===== config.mk =====
export PLATFORM = ihp-sg13g2
export DESIGN_NAME = conv_lb_seq_flat
export DESIGN_NICKNAME = d
export VERILOG_FILES = /design/src/rtl/conv_pkg.sv /design/src/rtl/conv_lb_seq_if.sv /design/src/rtl/conv_lb_align_pipe.sv /design/src/rtl/conv_lb_seq.sv /design/src/flat_wrapper.sv
export SDC_FILE = /design/constraint.sdc
export NUM_CORES = 1
export LEC_CHECK = 0
export BUFFER_PORTS_ARGS = -buffer_cell sg13g2_buf_2
export CORE_ASPECT_RATIO = 1.75
export CORE_MARGIN = 35
export CORE_UTILIZATION = 25
export CTS_CLUSTER_DIAMETER = 150
export DETAILED_ROUTE_END_ITERATION = 10
export PLACE_DENSITY = 0.47
export SYNTH_ARGS = -nofsm -noshare
export SYNTH_HDL_FRONTEND = slang
export SYNTH_HIERARCHICAL = 1
export SYNTH_SLANG_ARGS = --single-unit

===== constraint.sdc =====
create_clock -name clk -period 3.7 [get_ports clk]
set_input_delay 0.185 -clock clk [delete_from_list [all_inputs] [get_ports clk]]
set_output_delay 0.185 -clock clk [all_outputs]
set_load 0.02 [all_outputs]

===== src/rtl/conv_pkg.sv =====
// Shared types and constants for the convolution line-buffer path.
package conv_pkg;

    localparam int PIXEL_W     = 8;
    localparam int IMAGE_MAX_W = 1024;
    // Push-to-colD latency of the line buffer (SRAM read plus colD flop).
    localparam int LB_LAT      = 2;

    typedef logic [PIXEL_W-1:0] pixel_t;

    typedef enum logic [1:0] {
        IDLE  = 2'd0,
        LINE0 = 2'd1,
        LINEN = 2'd2,
        FLUSH = 2'd3
    } lb_seq_state_t;

    // One slot of the alignment pipe: the current pixel plus its tags.
    typedef struct packed {
        logic   vld;
        pixel_t dat;
        logic   top;
        logic   eol;
    } lb_entry_t;

endpackage


===== src/rtl/conv_lb_seq_if.sv =====
// Signal bundle between the pixel source, the sequencer, the line buffer
// and the aligned-pixel consumer.
//
// Handshake: a pixel on s_* is transferred on a rising clk edge where
// s_vld_i and s_rdy_o are both 1. While s_vld_i is 1 and the pixel has not
// been transferred, the source holds s_dat_i/s_sof_i/s_eol_i/s_eof_i
// stable. s_rdy_o may fall and rise without a transfer. o_rdy_i is the
// downstream stall: with o_rdy_i = 0 nothing is pushed and nothing is
// accepted. state_o exposes the sequencer FSM for observation.
interface conv_lb_seq_if;
    import conv_pkg::*;

    logic          s_vld_i;
    logic          s_rdy_o;
    pixel_t        s_dat_i;
    logic          s_sof_i;
    logic          s_eol_i;
    logic          s_eof_i;
    logic          o_rdy_i;
    logic          lb_push_o;
    logic          lb_pop_o;
    pixel_t        lb_dat_o;
    logic          lb_sof_o;
    logic          lb_eol_o;
    logic          o_vld_o;
    pixel_t        o_dat_o;
    logic          o_top_o;
    logic          o_eol_o;
    logic          err_o;
    lb_seq_state_t state_o;

    // Sequencer side.
    modport slave (
        input  s_vld_i, s_dat_i, s_sof_i, s_eol_i, s_eof_i, o_rdy_i,
        output s_rdy_o, lb_push_o, lb_pop_o, lb_dat_o, lb_sof_o, lb_eol_o,
        output o_vld_o, o_dat_o, o_top_o, o_eol_o, err_o, state_o
    );

    // Source / consumer side.
    modport master (
        output s_vld_i, s_dat_i, s_sof_i, s_eol_i, s_eof_i, o_rdy_i,
        input  s_rdy_o, lb_push_o, lb_pop_o, lb_dat_o, lb_sof_o, lb_eol_o,
        input  o_vld_o, o_dat_o, o_top_o, o_eol_o, err_o, state_o
    );

endinterface


===== src/rtl/conv_lb_align_pipe.sv =====
// Enable-gated shift register that delays the current pixel by the line
// buffer read latency so it leaves alongside colD.
module conv_lb_align_pipe
    import conv_pkg::*;
#(
    parameter int DEPTH = conv_pkg::LB_LAT
) (
    input  logic      clk,
    input  logic      rst,
    input  logic      en,
    input  lb_entry_t din,
    output lb_entry_t tail
);

    lb_entry_t pipe [DEPTH];

    // Shift only on line-buffer pushes; only the valid bits need a reset.
    always_ff @(posedge clk) begin
        if (rst) begin
            for (int i = 0; i < DEPTH; i++) begin
                pipe[i].vld <= 1'b0;
            end
        end else if (en) begin
            pipe[0] <= din;
            for (int i = 1; i < DEPTH; i++) begin
                pipe[i] <= pipe[i-1];
            end
        end
    end

    assign tail = pipe[DEPTH-1];

endmodule


===== src/rtl/conv_lb_seq.sv =====
// Sequencer in front of the line-buffer controller: turns the pixel stream
// into push/pop/sof/eol beats, tracks line width, and re-aligns the current
// pixel with the buffer's colD output.
module conv_lb_seq #(
    parameter int IMAGE_MAX_W = conv_pkg::IMAGE_MAX_W,
    parameter int LB_LAT      = conv_pkg::LB_LAT
) (
    input logic          clk,
    input logic          rst,
    conv_lb_seq_if.slave bus
);
    import conv_pkg::*;

    localparam int COL_W = $clog2(IMAGE_MAX_W + 1);
    localparam int FL_W  = (LB_LAT > 1) ? $clog2(LB_LAT) : 1;
    localparam logic [FL_W-1:0]  FLUSH_LAST = FL_W'(LB_LAT - 1);
    localparam logic [COL_W-1:0] COL_LAST   = COL_W'(IMAGE_MAX_W - 1);

    lb_seq_state_t    state, state_nxt;
    logic [COL_W-1:0] col, width_r, cur_col, col_inc;
    logic [FL_W-1:0]  flush_cnt;
    logic             s_rdy, acc, act, flush_beat, push;
    logic             in_line0, ovf, pix_eol, frame_end, width_bad;
    lb_entry_t        pipe_in, pipe_tail;

    // Beat qualification. IDLE swallows pixels that do not open a frame;
    // act marks pixels that really enter the line buffer.
    always_comb begin
        s_rdy      = (state != FLUSH) && bus.o_rdy_i;
        acc        = bus.s_vld_i && s_rdy;
        act        = acc && ((state != IDLE) || bus.s_sof_i);
        flush_beat = (state == FLUSH) && bus.o_rdy_i;
        push       = act || flush_beat;
        // A sof pixel always starts a first line, whatever the state.
        in_line0   = bus.s_sof_i || (state == LINE0);
        cur_col    = bus.s_sof_i ? '0 : col;
        col_inc    = cur_col + COL_W'(1);
        ovf        = (cur_col == COL_LAST) && !bus.s_eol_i;
        pix_eol    = bus.s_eol_i || ovf;
        frame_end  = bus.s_eol_i && bus.s_eof_i;
        width_bad  = !in_line0 && pix_eol && (col_inc != width_r);
    end

    // Next-state logic for the line sequencer.
    always_comb begin
        state_nxt = state;
        unique case (state)
            IDLE, LINE0, LINEN: begin
                if (act) begin
                    if (frame_end)     state_nxt = FLUSH;
                    else if (pix_eol)  state_nxt = LINEN;
                    else if (in_line0) state_nxt = LINE0;
                    else               state_nxt = LINEN;
                end
            end
            FLUSH: begin
                if (flush_beat && (flush_cnt == FLUSH_LAST)) state_nxt = IDLE;
            end
            default: state_nxt = IDLE;
        endcase
    end

    // FSM state register.
    always_ff @(posedge clk) begin
        if (rst) state <= IDLE;
        else     state <= state_nxt;
    end

    // Column/width tracking and the sticky error flag.
    always_ff @(posedge clk) begin
        if (rst) begin
            col     <= '0;
            width_r <= '0;
            bus.err_o <= 1'b0;
        end else if (act) begin
            col <= pix_eol ? '0 : col_inc;
            if (in_line0 && pix_eol) width_r <= col_inc;
            if (ovf || width_bad) bus.err_o <= 1'b1;
        end
    end

    // Counts the empty beats that drain the buffer at end of frame.
    always_ff @(posedge clk) begin
        if (rst)             flush_cnt <= '0;
        else if (flush_beat) flush_cnt <= (flush_cnt == FLUSH_LAST) ? '0 : flush_cnt + FL_W'(1);
    end

    // Entry loaded into the alignment pipe on every push; flush beats carry no pixel.
    always_comb begin
        pipe_in.vld = act;
        pipe_in.dat = bus.s_dat_i;
        pipe_in.top = in_line0;
        pipe_in.eol = pix_eol;
    end

    conv_lb_align_pipe #(.DEPTH(LB_LAT)) u_pipe (
        .clk  (clk),
        .rst  (rst),
        .en   (push),
        .din  (pipe_in),
        .tail (pipe_tail)
    );

    // Aligned valid: one cycle after the push that shifted a pixel out.
    always_ff @(posedge clk) begin
        if (rst) bus.o_vld_o <= 1'b0;
        else     bus.o_vld_o <= push && pipe_tail.vld;
    end

    // Aligned payload, captured on the same enable, deliberately not reset.
    always_ff @(posedge clk) begin
        if (push) begin
            bus.o_dat_o <= pipe_tail.dat;
            bus.o_top_o <= pipe_tail.top;
            bus.o_eol_o <= pipe_tail.eol;
        end
    end

    assign bus.s_rdy_o   = s_rdy;
    assign bus.lb_push_o = push;
    assign bus.lb_pop_o  = flush_beat || (act && (state == LINEN) && !bus.s_sof_i);
    assign bus.lb_dat_o  = act ? bus.s_dat_i : '0;
    assign bus.lb_sof_o  = act && bus.s_sof_i;
    assign bus.lb_eol_o  = act && pix_eol;
    assign bus.state_o   = state;

endmodule


===== src/flat_wrapper.sv =====
// flat-port wrapper written by rule: the top's interface ports become plain ports
module conv_lb_seq_flat import conv_pkg::*;
#(
    parameter int IMAGE_MAX_W = conv_pkg::IMAGE_MAX_W,
    parameter int LB_LAT      = conv_pkg::LB_LAT
)
  (clk, rst, bus_s_vld_i, bus_s_dat_i, bus_s_sof_i, bus_s_eol_i, bus_s_eof_i, bus_o_rdy_i, bus_s_rdy_o, bus_lb_push_o, bus_lb_pop_o, bus_lb_dat_o, bus_lb_sof_o, bus_lb_eol_o, bus_o_vld_o, bus_o_dat_o, bus_o_top_o, bus_o_eol_o, bus_err_o, bus_state_o);
  conv_lb_seq_if bus_i ();
  input logic clk;
  input logic rst;
  input wire logic [$bits(bus_i.s_vld_i)-1:0] bus_s_vld_i;
  input wire logic [$bits(bus_i.s_dat_i)-1:0] bus_s_dat_i;
  input wire logic [$bits(bus_i.s_sof_i)-1:0] bus_s_sof_i;
  input wire logic [$bits(bus_i.s_eol_i)-1:0] bus_s_eol_i;
  input wire logic [$bits(bus_i.s_eof_i)-1:0] bus_s_eof_i;
  input wire logic [$bits(bus_i.o_rdy_i)-1:0] bus_o_rdy_i;
  output wire logic [$bits(bus_i.s_rdy_o)-1:0] bus_s_rdy_o;
  output wire logic [$bits(bus_i.lb_push_o)-1:0] bus_lb_push_o;
  output wire logic [$bits(bus_i.lb_pop_o)-1:0] bus_lb_pop_o;
  output wire logic [$bits(bus_i.lb_dat_o)-1:0] bus_lb_dat_o;
  output wire logic [$bits(bus_i.lb_sof_o)-1:0] bus_lb_sof_o;
  output wire logic [$bits(bus_i.lb_eol_o)-1:0] bus_lb_eol_o;
  output wire logic [$bits(bus_i.o_vld_o)-1:0] bus_o_vld_o;
  output wire logic [$bits(bus_i.o_dat_o)-1:0] bus_o_dat_o;
  output wire logic [$bits(bus_i.o_top_o)-1:0] bus_o_top_o;
  output wire logic [$bits(bus_i.o_eol_o)-1:0] bus_o_eol_o;
  output wire logic [$bits(bus_i.err_o)-1:0] bus_err_o;
  output wire logic [$bits(bus_i.state_o)-1:0] bus_state_o;
  assign bus_i.s_vld_i = bus_s_vld_i;
  assign bus_i.s_dat_i = bus_s_dat_i;
  assign bus_i.s_sof_i = bus_s_sof_i;
  assign bus_i.s_eol_i = bus_s_eol_i;
  assign bus_i.s_eof_i = bus_s_eof_i;
  assign bus_i.o_rdy_i = bus_o_rdy_i;
  assign bus_s_rdy_o = bus_i.s_rdy_o;
  assign bus_lb_push_o = bus_i.lb_push_o;
  assign bus_lb_pop_o = bus_i.lb_pop_o;
  assign bus_lb_dat_o = bus_i.lb_dat_o;
  assign bus_lb_sof_o = bus_i.lb_sof_o;
  assign bus_lb_eol_o = bus_i.lb_eol_o;
  assign bus_o_vld_o = bus_i.o_vld_o;
  assign bus_o_dat_o = bus_i.o_dat_o;
  assign bus_o_top_o = bus_i.o_top_o;
  assign bus_o_eol_o = bus_i.o_eol_o;
  assign bus_err_o = bus_i.err_o;
  assign bus_state_o = bus_i.state_o;
  conv_lb_seq #(.IMAGE_MAX_W(IMAGE_MAX_W), .LB_LAT(LB_LAT)) u_core (.clk(clk), .rst(rst), .bus(bus_i));
endmodule

==> run_results.csv, run 1 <==
group,metric,value,unit
placement,placed_cell_area,0.00629,mm²
sta,holdWs,0.0485,ns
sta,final.setup.worst_slack,1.75,ns
global_routing,grt_use_metal2,8.95,%
clock_network,clk_pin_slew,0.03,ns
power_and_ir_drop,ir_drop,4.19,mV
logic_synthesis,synth-seq-cells,59,
routing,wirelength,11.5,mm
sta,layout_min_cycle_time,1.95,ns
clock_network,h-tree-depth,4,
routing,routedWlPerCell,26.8,µm
routing,drc,0,
sta,hold_violations,0,
setup_path,crit_arrival,2.11,ns
sta,clock_skew,0.00504,ns
final_layout,design_area,0.00706,mm²
sta,maxSlewViolCount,0,
logic_synthesis,syn-instance-count,316,
routing,firstDrtPassIters,4,
logic_synthesis,yosys-top-cells-area,"dfrbpq_1, mux2_1, a21oi_1",
setup_path,cp_common_cell,"buf_1",
logic_synthesis,synth_warnings,5,
floorplan,start_util,25.8,%
logic_synthesis,ys_types,34,
setup_path,cp_top_family,"buffers and inverters",
sta,finalSetupTns,0,ns
setup_path,max_stage_delay,0.29,ns
setup_path,crit_path_cell_trace,"a21oi_1 > nand3_1 > inv_1 > nand3_1 > buf_1 > buf_1 > buf_1 > nor3_1 > a21oi_1 > nor2_1",
global_routing,grt_pass1_vias,2509,
placement,dp_cells,408,
setup_path,crit_path_max_fanout,8,
logic_synthesis,yosysTopAreaCellShare,51.5,%
placement,routabilityCongestion,0.495,
routing,avgViaCountPerCell,5.63,
power_and_ir_drop,total_power,2.18,mW
global_routing,antenna_found_initial,0,
setup_path,r2r_slack,1.75,ns
power_and_ir_drop,power.density,308,mW/mm²
routing,drt_iter0_drc,109,
floorplan,core_area,0.0217,mm²
clock_network,cts_sinks,59,
global_routing,gr-usage-metal4,0,%
final_layout,utilization,32.5,%
sta,slew-limit-headroom,88.0,%
final_layout,area.growth.synth_to_final,25.7,%
logic_synthesis,avgSynthCellArea,17.8,µm²
clock_network,cts_hold_buf,0,
clock_network,cts_tree,"built",
logic_synthesis,seq_area_frac_synth,51.5,%
sta,setup_viol,0,
final_layout,fin_nets,442,
placement,dp_hpwl,9.32,mm
global_routing,grt_pass1_wl,17.9,mm
floorplan,die_y,268,µm
placement,place_ws,1.71,ns
floorplan,n_tap_cell,0,
global_routing,grt-ovfl-total,0,
clock_network,clock_path_buffers,2,
clock_network,cts-root-buf,"buf_8",
clock_network,cts_made_buffers,17,
final_layout,n_antenna_cell,0,
clock_network,cts_resized,0,
clock_network,insertion_delay,0.29,ns
final_layout,final_cell_mix,"dfrbpq_1, tiehi, buf_2",
routing,vias,2423,
sta,drv_fanout,1,
power_and_ir_drop,cellLeakagePower,951,nW
final_layout,instances_no_fill,430,
status,violations,"max-fanout violations",
floorplan,row_count,51,
min_path,hold_class,"in -> reg",
logic_synthesis,synth_area,0.00562,mm²
global_routing,grt_max_degree,17,
logic_synthesis,synth_top_cell_by_area,"dfrbpq_1",
setup_path,critPathLaunchType,"register",
floorplan,die_x,183,µm
setup_path,end_kind,"register",
floorplan,io_pins,42,
setup_path,critPathBufInv,4,
flow_run,cap_violations,0,
sta,post-route-period-util,52.6,%
global_routing,top_usage_layer,"Metal2",
clock_network,cts_setup_buffers,0,
status,status,"finished with violations",
global_routing,grtUsageTotal,3.32,%
sta,tightestPinTransition,0.302,ns
sta,max_freq,514,MHz
floorplan,die-area,0.0492,mm²
global_routing,metal3_usage,4.76,%
routing,ant_nets,0,
setup_path,critPathKind,"reg -> reg",
setup_path,required,3.86,ns
final_layout,layout-drive-gt1-share,15.1,%
placement,port_buffers,41,
setup_path,critPathSlowestCell,"nand3_1",
sta,rsz0062_at_grt,"false",
[layer usage]
| metal | up-vias | wire length (µm) | part of all wire [%] |
|---|---|---|---|
| Metal1 | 1294 | - | - |
| Metal2 | 1102 | 6940 | 60 |
| Metal3 | 27 | 4450 | 39 |
| Metal4 | 0 | 141 | 1.2 |
| Metal5 | - | 0 | 0 |
[cell families after synthesis]
kind of cell              Yosys count  share of synthesized area [%]
muxes                              31                           10.0
xor gates and xnor gates           17                           4.39
and+or+nand+nor                   122                           19.7
buffers and inverters              37                           5.88
AOI/OAI and AO/OA                  48                           8.26
DFF                                59                           51.5
other                               2                          0.258
[area by class of cell]
cell class | count | area (µm²)
Inverter | 10 | 59.9
Clock inverter | 5 | 27.2
Sequential cell | 59 | 2890
Timing Repair Buffer | 62 | 524
Multi-Input combinational cell | 218 | 2380
Fill cell | 1455 | 14700
Tie cell | 59 | 428
Clock buffer | 17 | 749
[worst reg2reg max path, delay by kind of cell (launching register included)]
| kind | cells | stage delay (ns) |
|---|---|---|
| buffers and inverters | 4 | 0.79 |
| DFF | 1 | 0.24 |
| and+or+nand+nor | 4 | 0.62 |
| AOI/OAI and AO/OA | 2 | 0.18 |
[flip-flops by register name, summed over array words and instances (netlist names)]
register	flops
u_core/bus.o_eol_o	1
u_core/col	11
u_core/bus.o_vld_o	1
u_core/bus.o_top_o	1
u_core/bus.err_o	1
u_core/u_pipe/pipe	22
u_core/bus.state_o	2
u_core/bus.o_dat_o	8
u_core/width_r	11
u_core/flush_cnt	1
[path summary, 6_finish.rpt]
check / startpoint / end / cells past startpoint
max reg2reg: u_core/bus.state_o[1] / u_core/width_r[9] / 10
min: rst / u_core/width_r[6] / 2
max: u_core/bus.state_o[1] / u_core/width_r[9] / 10
min reg2reg: u_core/u_pipe/pipe[0][21] / u_core/bus.o_vld_o / 2
[cell usage after synthesis, drive strengths merged]
library cell	n
dfrbpq	59
mux2	31
nor2	30
buf	27
a21oi	24
nor3	17
nand2	16
nand2b	14
nand3	13
o21ai	12
inv	10
xnor2	10
a22oi	9
and2	9
xor2	7
nor2b	5
nand4	4
or2	4
nor4	3
a21o	2
and4	2
nand3b	2
or3	2
tiehi	2
a221oi	1
or4	1
[power breakdown]
group / switching [mW] / internal, mW / total [mW]
Clock: 0.240 / 0.649 / 0.890
Sequential: 0.0405 / 1.04 / 1.08
Combinational: 0.103 / 0.105 / 0.208
Note: power is estimated with default switching activity, not from simulation.
==> run 2, diff against run 1 <==
PLACE_DENSITY = 0.48   (was 0.47)
clock period = 1.65 ns   (was 3.7 ns; I/O delays follow)
==> run 2 against run 1 <==
  * Flip-flop and latch count is the same
  * Total power grew 120%
  * Critical endpoint is now u_core/width_r[4]
  * Critical path type unchanged
  * Largest cell class unchanged
  * The flow still finishes with violations (max-fanout violations)
  * Global-route usage is essentially flat
  * Critical path depth is the same
  * Design area grew 3.5%
  * Worst hold slack gained 0.0091 ns
  * Fmax grew 29%
==> run_results.csv, run 2 (synthesis gave the netlist of run 1 again) <==
group,metric,value,unit
global_routing,antenna_found_initial,0,
power_and_ir_drop,total_power,4.90,mW
final_layout,area.growth.synth_to_final,30.1,%
sta,rsz0062_at_grt,"false",
setup_path,end_kind,"register",
sta,maxSlewViolCount,0,
global_routing,grt_use_metal2,9.35,%
power_and_ir_drop,ir_drop,6.91,mV
clock_network,cts_tree,"built",
global_routing,grtUsageTotal,3.31,%
floorplan,row_count,51,
placement,routabilityCongestion,0.493,
global_routing,grt_pass1_wl,17.7,mm
floorplan,core_area,0.0217,mm²
placement,port_buffers,41,
setup_path,crit_arrival,1.69,ns
final_layout,layout-drive-gt1-share,15.6,%
routing,vias,2462,
sta,hold_violations,0,
global_routing,gr-usage-metal4,0,%
status,violations,"max-fanout violations",
floorplan,start_util,25.8,%
setup_path,cp_top_family,"simple AND/OR/NAND/NOR gates",
clock_network,h-tree-depth,4,
floorplan,die-area,0.0492,mm²
global_routing,grt_max_degree,17,
status,status,"finished with violations",
clock_network,cts_sinks,59,
routing,drc,0,
setup_path,critPathLaunchType,"register",
sta,setup_viol,0,
final_layout,top_register,"u_core/u_pipe/pipe",
setup_path,required,1.83,ns
floorplan,n_tap_cell,0,
floorplan,io_pins,42,
final_layout,n_antenna_cell,0,
placement,dp_hpwl,9.49,mm
setup_path,crit_path_max_fanout,8,
routing,wirelength,11.7,mm
setup_path,critPathKind,"reg -> reg",
global_routing,grt_pass1_vias,2573,
sta,post-route-period-util,91.6,%
sta,holdWs,0.0576,ns
sta,layout_min_cycle_time,1.51,ns
clock_network,cts-root-buf,"buf_8",
final_layout,final_cell_mix,"dfrbpq_1, tiehi, buf_2",
clock_network,cts_made_buffers,17,
setup_path,crit_path_cell_trace,"nand4_1 > nor4_2 > nor2_2 > inv_4 > nand3_1 > buf_4 > buf_1 > nor3_2 > a21oi_1 > nor2_1",
routing,routedWlPerCell,26.1,µm
final_layout,largest_reg_flops,22,
setup_path,path_depth,10,
routing,firstDrtPassIters,4,
sta,max_freq,661,MHz
flow_run,cap_violations,0,
clock_network,clk_pin_slew,0.03,ns
setup_path,critPathSlowestCell,"nand4_1",
sta,drv_fanout,1,
global_routing,metal3_usage,4.38,%
routing,ant_nets,0,
sta,slew-limit-headroom,89.6,%
power_and_ir_drop,power.density,670,mW/mm²
final_layout,reg.largest.list,"u_core/u_pipe/pipe (22), u_core/col (11), u_core/width_r (11)",
final_layout,fin_nets,462,
floorplan,die_x,183,µm
sta,clock_skew,0.0158,ns
setup_path,critPathBufInv,3,
routing,drt_iter0_drc,140,
routing,avgViaCountPerCell,5.47,
global_routing,grt-ovfl-total,0,
floorplan,die_y,268,µm
sta,tightestPinTransition,0.260,ns
sta,finalSetupTns,0,ns
setup_path,max_stage_delay,0.24,ns
power_and_ir_drop,cellLeakagePower,943,nW
clock_network,clock_path_buffers,2,
setup_path,rr_worst_depth,10,
min_path,holdPathStages,3,
clock_network,insertion_delay,0.30,ns
global_routing,top_usage_layer,"Metal2",
min_path,hold_class,"in -> reg",
==> run 2: power breakdown <==
part	internal, mW	switching [mW]	total, mW
Sequential	2.33	0.0882	2.42
Combinational	0.250	0.230	0.480
Clock	1.46	0.541	2.00
==> run 2: tightest hold or removal path: cells and delay by family <==
| family | cells | cell delay, ns |
|---|---|---|
| and+or+nand+nor | 1 | 0.08 |
| buffers and inverters | 1 | 0.07 |
| AOI/OAI and AO/OA | 1 | 0.07 |
==> run 2: final timing paths <==
check,from,to,slack (ns)
setup / recovery,u_core/col[1],u_core/width_r[4],0.14
hold / removal,bus_o_rdy_i,u_core/bus.o_vld_o,0.06
setup reg to reg,u_core/col[1],u_core/width_r[4],0.14
hold reg to reg,u_core/u_pipe/pipe[0][21],u_core/bus.o_vld_o,0.29
==> run 2: final cells by class <==
class                   count  area [µm²]
inverters                  10        59.9
fillers                  1425       14400
clock buffers              17         749
clock inverters             5        27.2
tie cells                  59         428
repair buffers             82         771
flip-flops and latches     59        2890
multi-input cells         218        2380
==> run 2: timing repair <==
action,CTS,global route
endpoints found under the hold margin,9,0
endpoints found under the setup margin,8,7
setup buffers,1,0
pin swaps,1,0
gates resized for setup,1,2
hold buffers,9,0
==> run 2: through the flow <==
| stage | area [µm²] | util, % | setup WS, ns | std cells |
|---|---|---|---|---|
| after floorplan | 6030 | - | 0.0321 | 373 |
| after global placement | 6370 | 29.3 | 0.117 | 418 |
| after detailed placement | 6370 | 29.3 | 0.0891 | 418 |
| after CTS | 7300 | 33.6 | 0.0267 | 450 |
| after global routing | 7310 | 33.6 | 0.00811 | 450 |
| final | 7310 | 33.6 | 0.138 | 450 |
==> run 2: layer usage <==
metal / wire, µm / vias to the layer above
Metal5: 0 / -
Metal4: 493 / 0
Metal3: 4250 / 49
Metal2: 7000 / 1080
Metal1: - / 1333
==> run 3, diff against run 2 <==
SYNTH_HIERARCHICAL = default   (was 1)
==> run 3 against run 2 <==
  * The flow still finishes with violations (max-fanout violations)
  * Count of clock-buffer cells in the layout unchanged
  * Synthesized cell count increased by 1.3%
  * Combinational power about the same
  * Fmax increased by 0.11%
  * Via count increased by 2.4%
  * Core utilization decreased by 0.48 points
  * Sequential share of layout area decreased by 0.53 points
  * Critical path type is now reg -> out
  * Highest routed layer unchanged
==> run_results.csv, run 3 <==
group,metric,value,unit
status,status,"finished with violations",
status,violations,"max-fanout violations",
final_layout,fin_nets,479,
sta,max_freq,662,MHz
logic_synthesis,synth_area,0.00569,mm²
logic_synthesis,synth-seq-cells,59,
final_layout,reg.largest.list,"u_core.u_pipe.pipe (22), u_core.col (11), u_core.width_r (11)",
setup_path,critPathLaunchType,"register",
sta,finalSetupTns,0,ns
global_routing,antenna_found_initial,0,
sta,hold_violations,0,
sta,tightestPinTransition,0.356,ns
logic_synthesis,ys_top_cells_by_count,"dfrbpq_1, a21oi_1, nor2_1",
logic_synthesis,syn-instance-count,320,
clock_network,cts_sinks,59,
routing,vias,2522,
setup_path,crit_path_max_fanout,7,
logic_synthesis,avgSynthCellArea,17.8,µm²
routing,avgViaCountPerCell,5.40,
final_layout,layout-drive-gt1-share,14.1,%
sta,clock_skew,0.00451,ns
routing,drt-metal2-wl,6.95,mm
routing,wl_metal3,4.95,mm
logic_synthesis,yosys-top-cells-area,"dfrbpq_1, mux2_1, a21oi_1",
floorplan,io_pins,42,
floorplan,die_x,184,µm
final_layout,n_antenna_cell,0,
setup_path,crit_path_cell_trace,"and4_1 > and4_1 > a21oi_2 > buf_2 > nor2_1 > buf_2",
global_routing,top_usage_layer,"Metal2",
placement,dp_cells,435,
global_routing,grt_pass1_wl,18.1,mm
global_routing,grtUsageTotal,3.41,%
clock_network,cts-root-buf,"buf_8",
floorplan,die-area,0.0496,mm²
clock_network,cts_resized,0,
final_layout,top_register,"u_core.u_pipe.pipe",
power_and_ir_drop,cellLeakagePower,975,nW
sta,slew-limit-headroom,85.8,%
sta,setup_viol,0,
power_and_ir_drop,total_power,4.93,mW
final_layout,largest_reg_flops,22,
sta,rsz0062_at_grt,"false",
final_layout,area.growth.synth_to_final,30.2,%
final_layout,final_cell_mix,"dfrbpq_1, tiehi, buf_2",
placement,port_buffers,41,
setup_path,required,1.57,ns
logic_synthesis,seq_area_frac_synth,50.8,%
logic_synthesis,synth_top_cell_by_area,"dfrbpq_1",
global_routing,grt_pass1_vias,2633,
routing,ant_nets,0,
clock_network,cts_tree,"built",
routing,firstDrtPassIters,4,
power_and_ir_drop,power.density,666,mW/mm²
logic_synthesis,synth-simple-area-share,19.5,%
floorplan,row_count,52,
logic_synthesis,synth-compound-area-share,9.73,%
setup_path,end_kind,"output port",
setup_path,cp_top_family,"simple AND/OR/NAND/NOR gates",
flow_run,cap_violations,0,
setup_path,critPathKind,"reg -> out",
floorplan,core_area,0.0224,mm²
routing,wirelength,11.9,mm
setup_path,max_stage_delay,0.24,ns
routing,drc,0,
global_routing,grt_use_metal2,9.15,%
sta,maxSlewViolCount,0,
sta,drv_fanout,1,
logic_synthesis,synth_xor_area_share,4.34,%
clock_network,clock_path_buffers,2,
global_routing,gr-usage-metal4,0,%
logic_synthesis,synth_ff_type,"dfrbpq_1",
clock_network,cts_made_buffers,17,
setup_path,critPathBufInv,2,
placement,place_ws,0.205,ns
logic_synthesis,yosysTopAreaCellShare,50.8,%
routing,drt_iter0_drc,138,
global_routing,grt-ovfl-total,0,
floorplan,n_tap_cell,0,
clock_network,clk_pin_slew,0.03,ns
min_path,hold_class,"in -> reg",
logic_synthesis,synth_warnings,1,
routing,route.metal4.wl,46,µm
setup_path,crit_arrival,1.43,ns
setup_path,critPathSlowestCell,"dfrbpq_1",
clock_network,h-tree-depth,4,
sta,post-route-period-util,91.5,%
sta,layout_min_cycle_time,1.51,ns
logic_synthesis,ys_types,34,
power_and_ir_drop,ir_drop,6.65,mV
floorplan,start_util,25.4,%
logic_synthesis,yosysMostFrequentCell,"dfrbpq_1",
final_layout,instances_no_fill,467,
global_routing,grt_max_degree,17,
floorplan,die_y,270,µm
sta,final.setup.worst_slack,0.140,ns
routing,routedWlPerCell,25.6,µm
logic_synthesis,synth_comb_area_leader,"simple AND/OR/NAND/NOR gates",
placement,dp_hpwl,9.40,mm
clock_network,insertion_delay,0.30,ns
global_routing,metal3_usage,4.90,%
logic_synthesis,synthMuxAreaShare,9.57,%
sta,holdWs,0.0867,ns
placement,routabilityCongestion,0.502,
[run 3: changes by cell type in the layout (fill, tap and decap cells not counted), moves of 3 or more]
cell / change
and3_1: +5
and2_1: +5
nand2b_1: -12
nand2_1: +9
a22oi_1: -3
nand3_1: +3
nor2_1: +3
buf_1: +5
nor3_1: -6
a21oi_1: +8
a21o_1: +3
[run 3: repair_timing]
action | CTS | global route
endpoints found under the hold margin | 12 | 0
hold buffers | 9 | 0
endpoints found under the setup margin | 0 | 1
setup buffers | 0 | 1
[run 3: cell families (layout without fill, tap and decap cells)]
| logic type | count (synthesis) | in the layout |
|---|---|---|
| multiplexers | 30 | 30 |
| XOR/XNOR | 17 | 17 |
| buffers and inverters | 31 | 120 |
| other | 1 | 59 |
| AND/OR/NAND/NOR | 126 | 126 |
| flip-flops | 59 | 59 |
| AO/OA/AOI/OAI | 56 | 56 |
[run 3: worst reg2reg max path, delay by kind of cell, from the launching register on]
family	cells	stage delay [ns]
and+or+nand+nor	2	0.41
xor gates and xnor gates	1	0.17
DFF	1	0.24
AOI/OAI and AO/OA	4	0.39
buffers and inverters	1	0.15
[run 3: final timing paths]
path	start	end	slack, ns	depth (start not counted)
hold reg to reg	u_core.u_pipe.pipe[0][21]	u_core.bus.o_vld_o	0.26	1
setup reg to reg	u_core.col[3]	u_core.bus.err_o	0.18	8
setup / recovery	u_core.col[3]	bus_lb_eol_o	0.14	6
hold / removal	bus_s_eof_i	u_core.bus.state_o[0]	0.09	3
[run 3: layout make-up]
type | count | area, µm²
timing repair buffer | 87 | 797
tie | 59 | 428
clock inverter | 5 | 27.2
clock buffer | 17 | 749
sequential | 59 | 2890
inverter | 11 | 61.7
fill | 1467 | 15000
multi-input combinational | 229 | 2450
[run 3: through the flow]
step                cell area, µm²  utilization (%)
finish                        7410             33.1
global route                  7410             33.1
CTS                           7400             33.1
detailed placement            6480             29.0
global placement              6480             29.0
floorplan                     6110                -
[run 3: layer usage]
| layer | part of all wire, % | vias up |
|---|---|---|
| Metal5 | 0 | - |
| Metal4 | 0.39 | 0 |
| Metal3 | 41 | 18 |
| Metal2 | 58 | 1115 |
| Metal1 | - | 1389 |
[run 3: power by group]
part           switching (mW)  internal (mW)
clock network           0.565           1.46
registers              0.0917           2.34
logic                   0.229          0.250
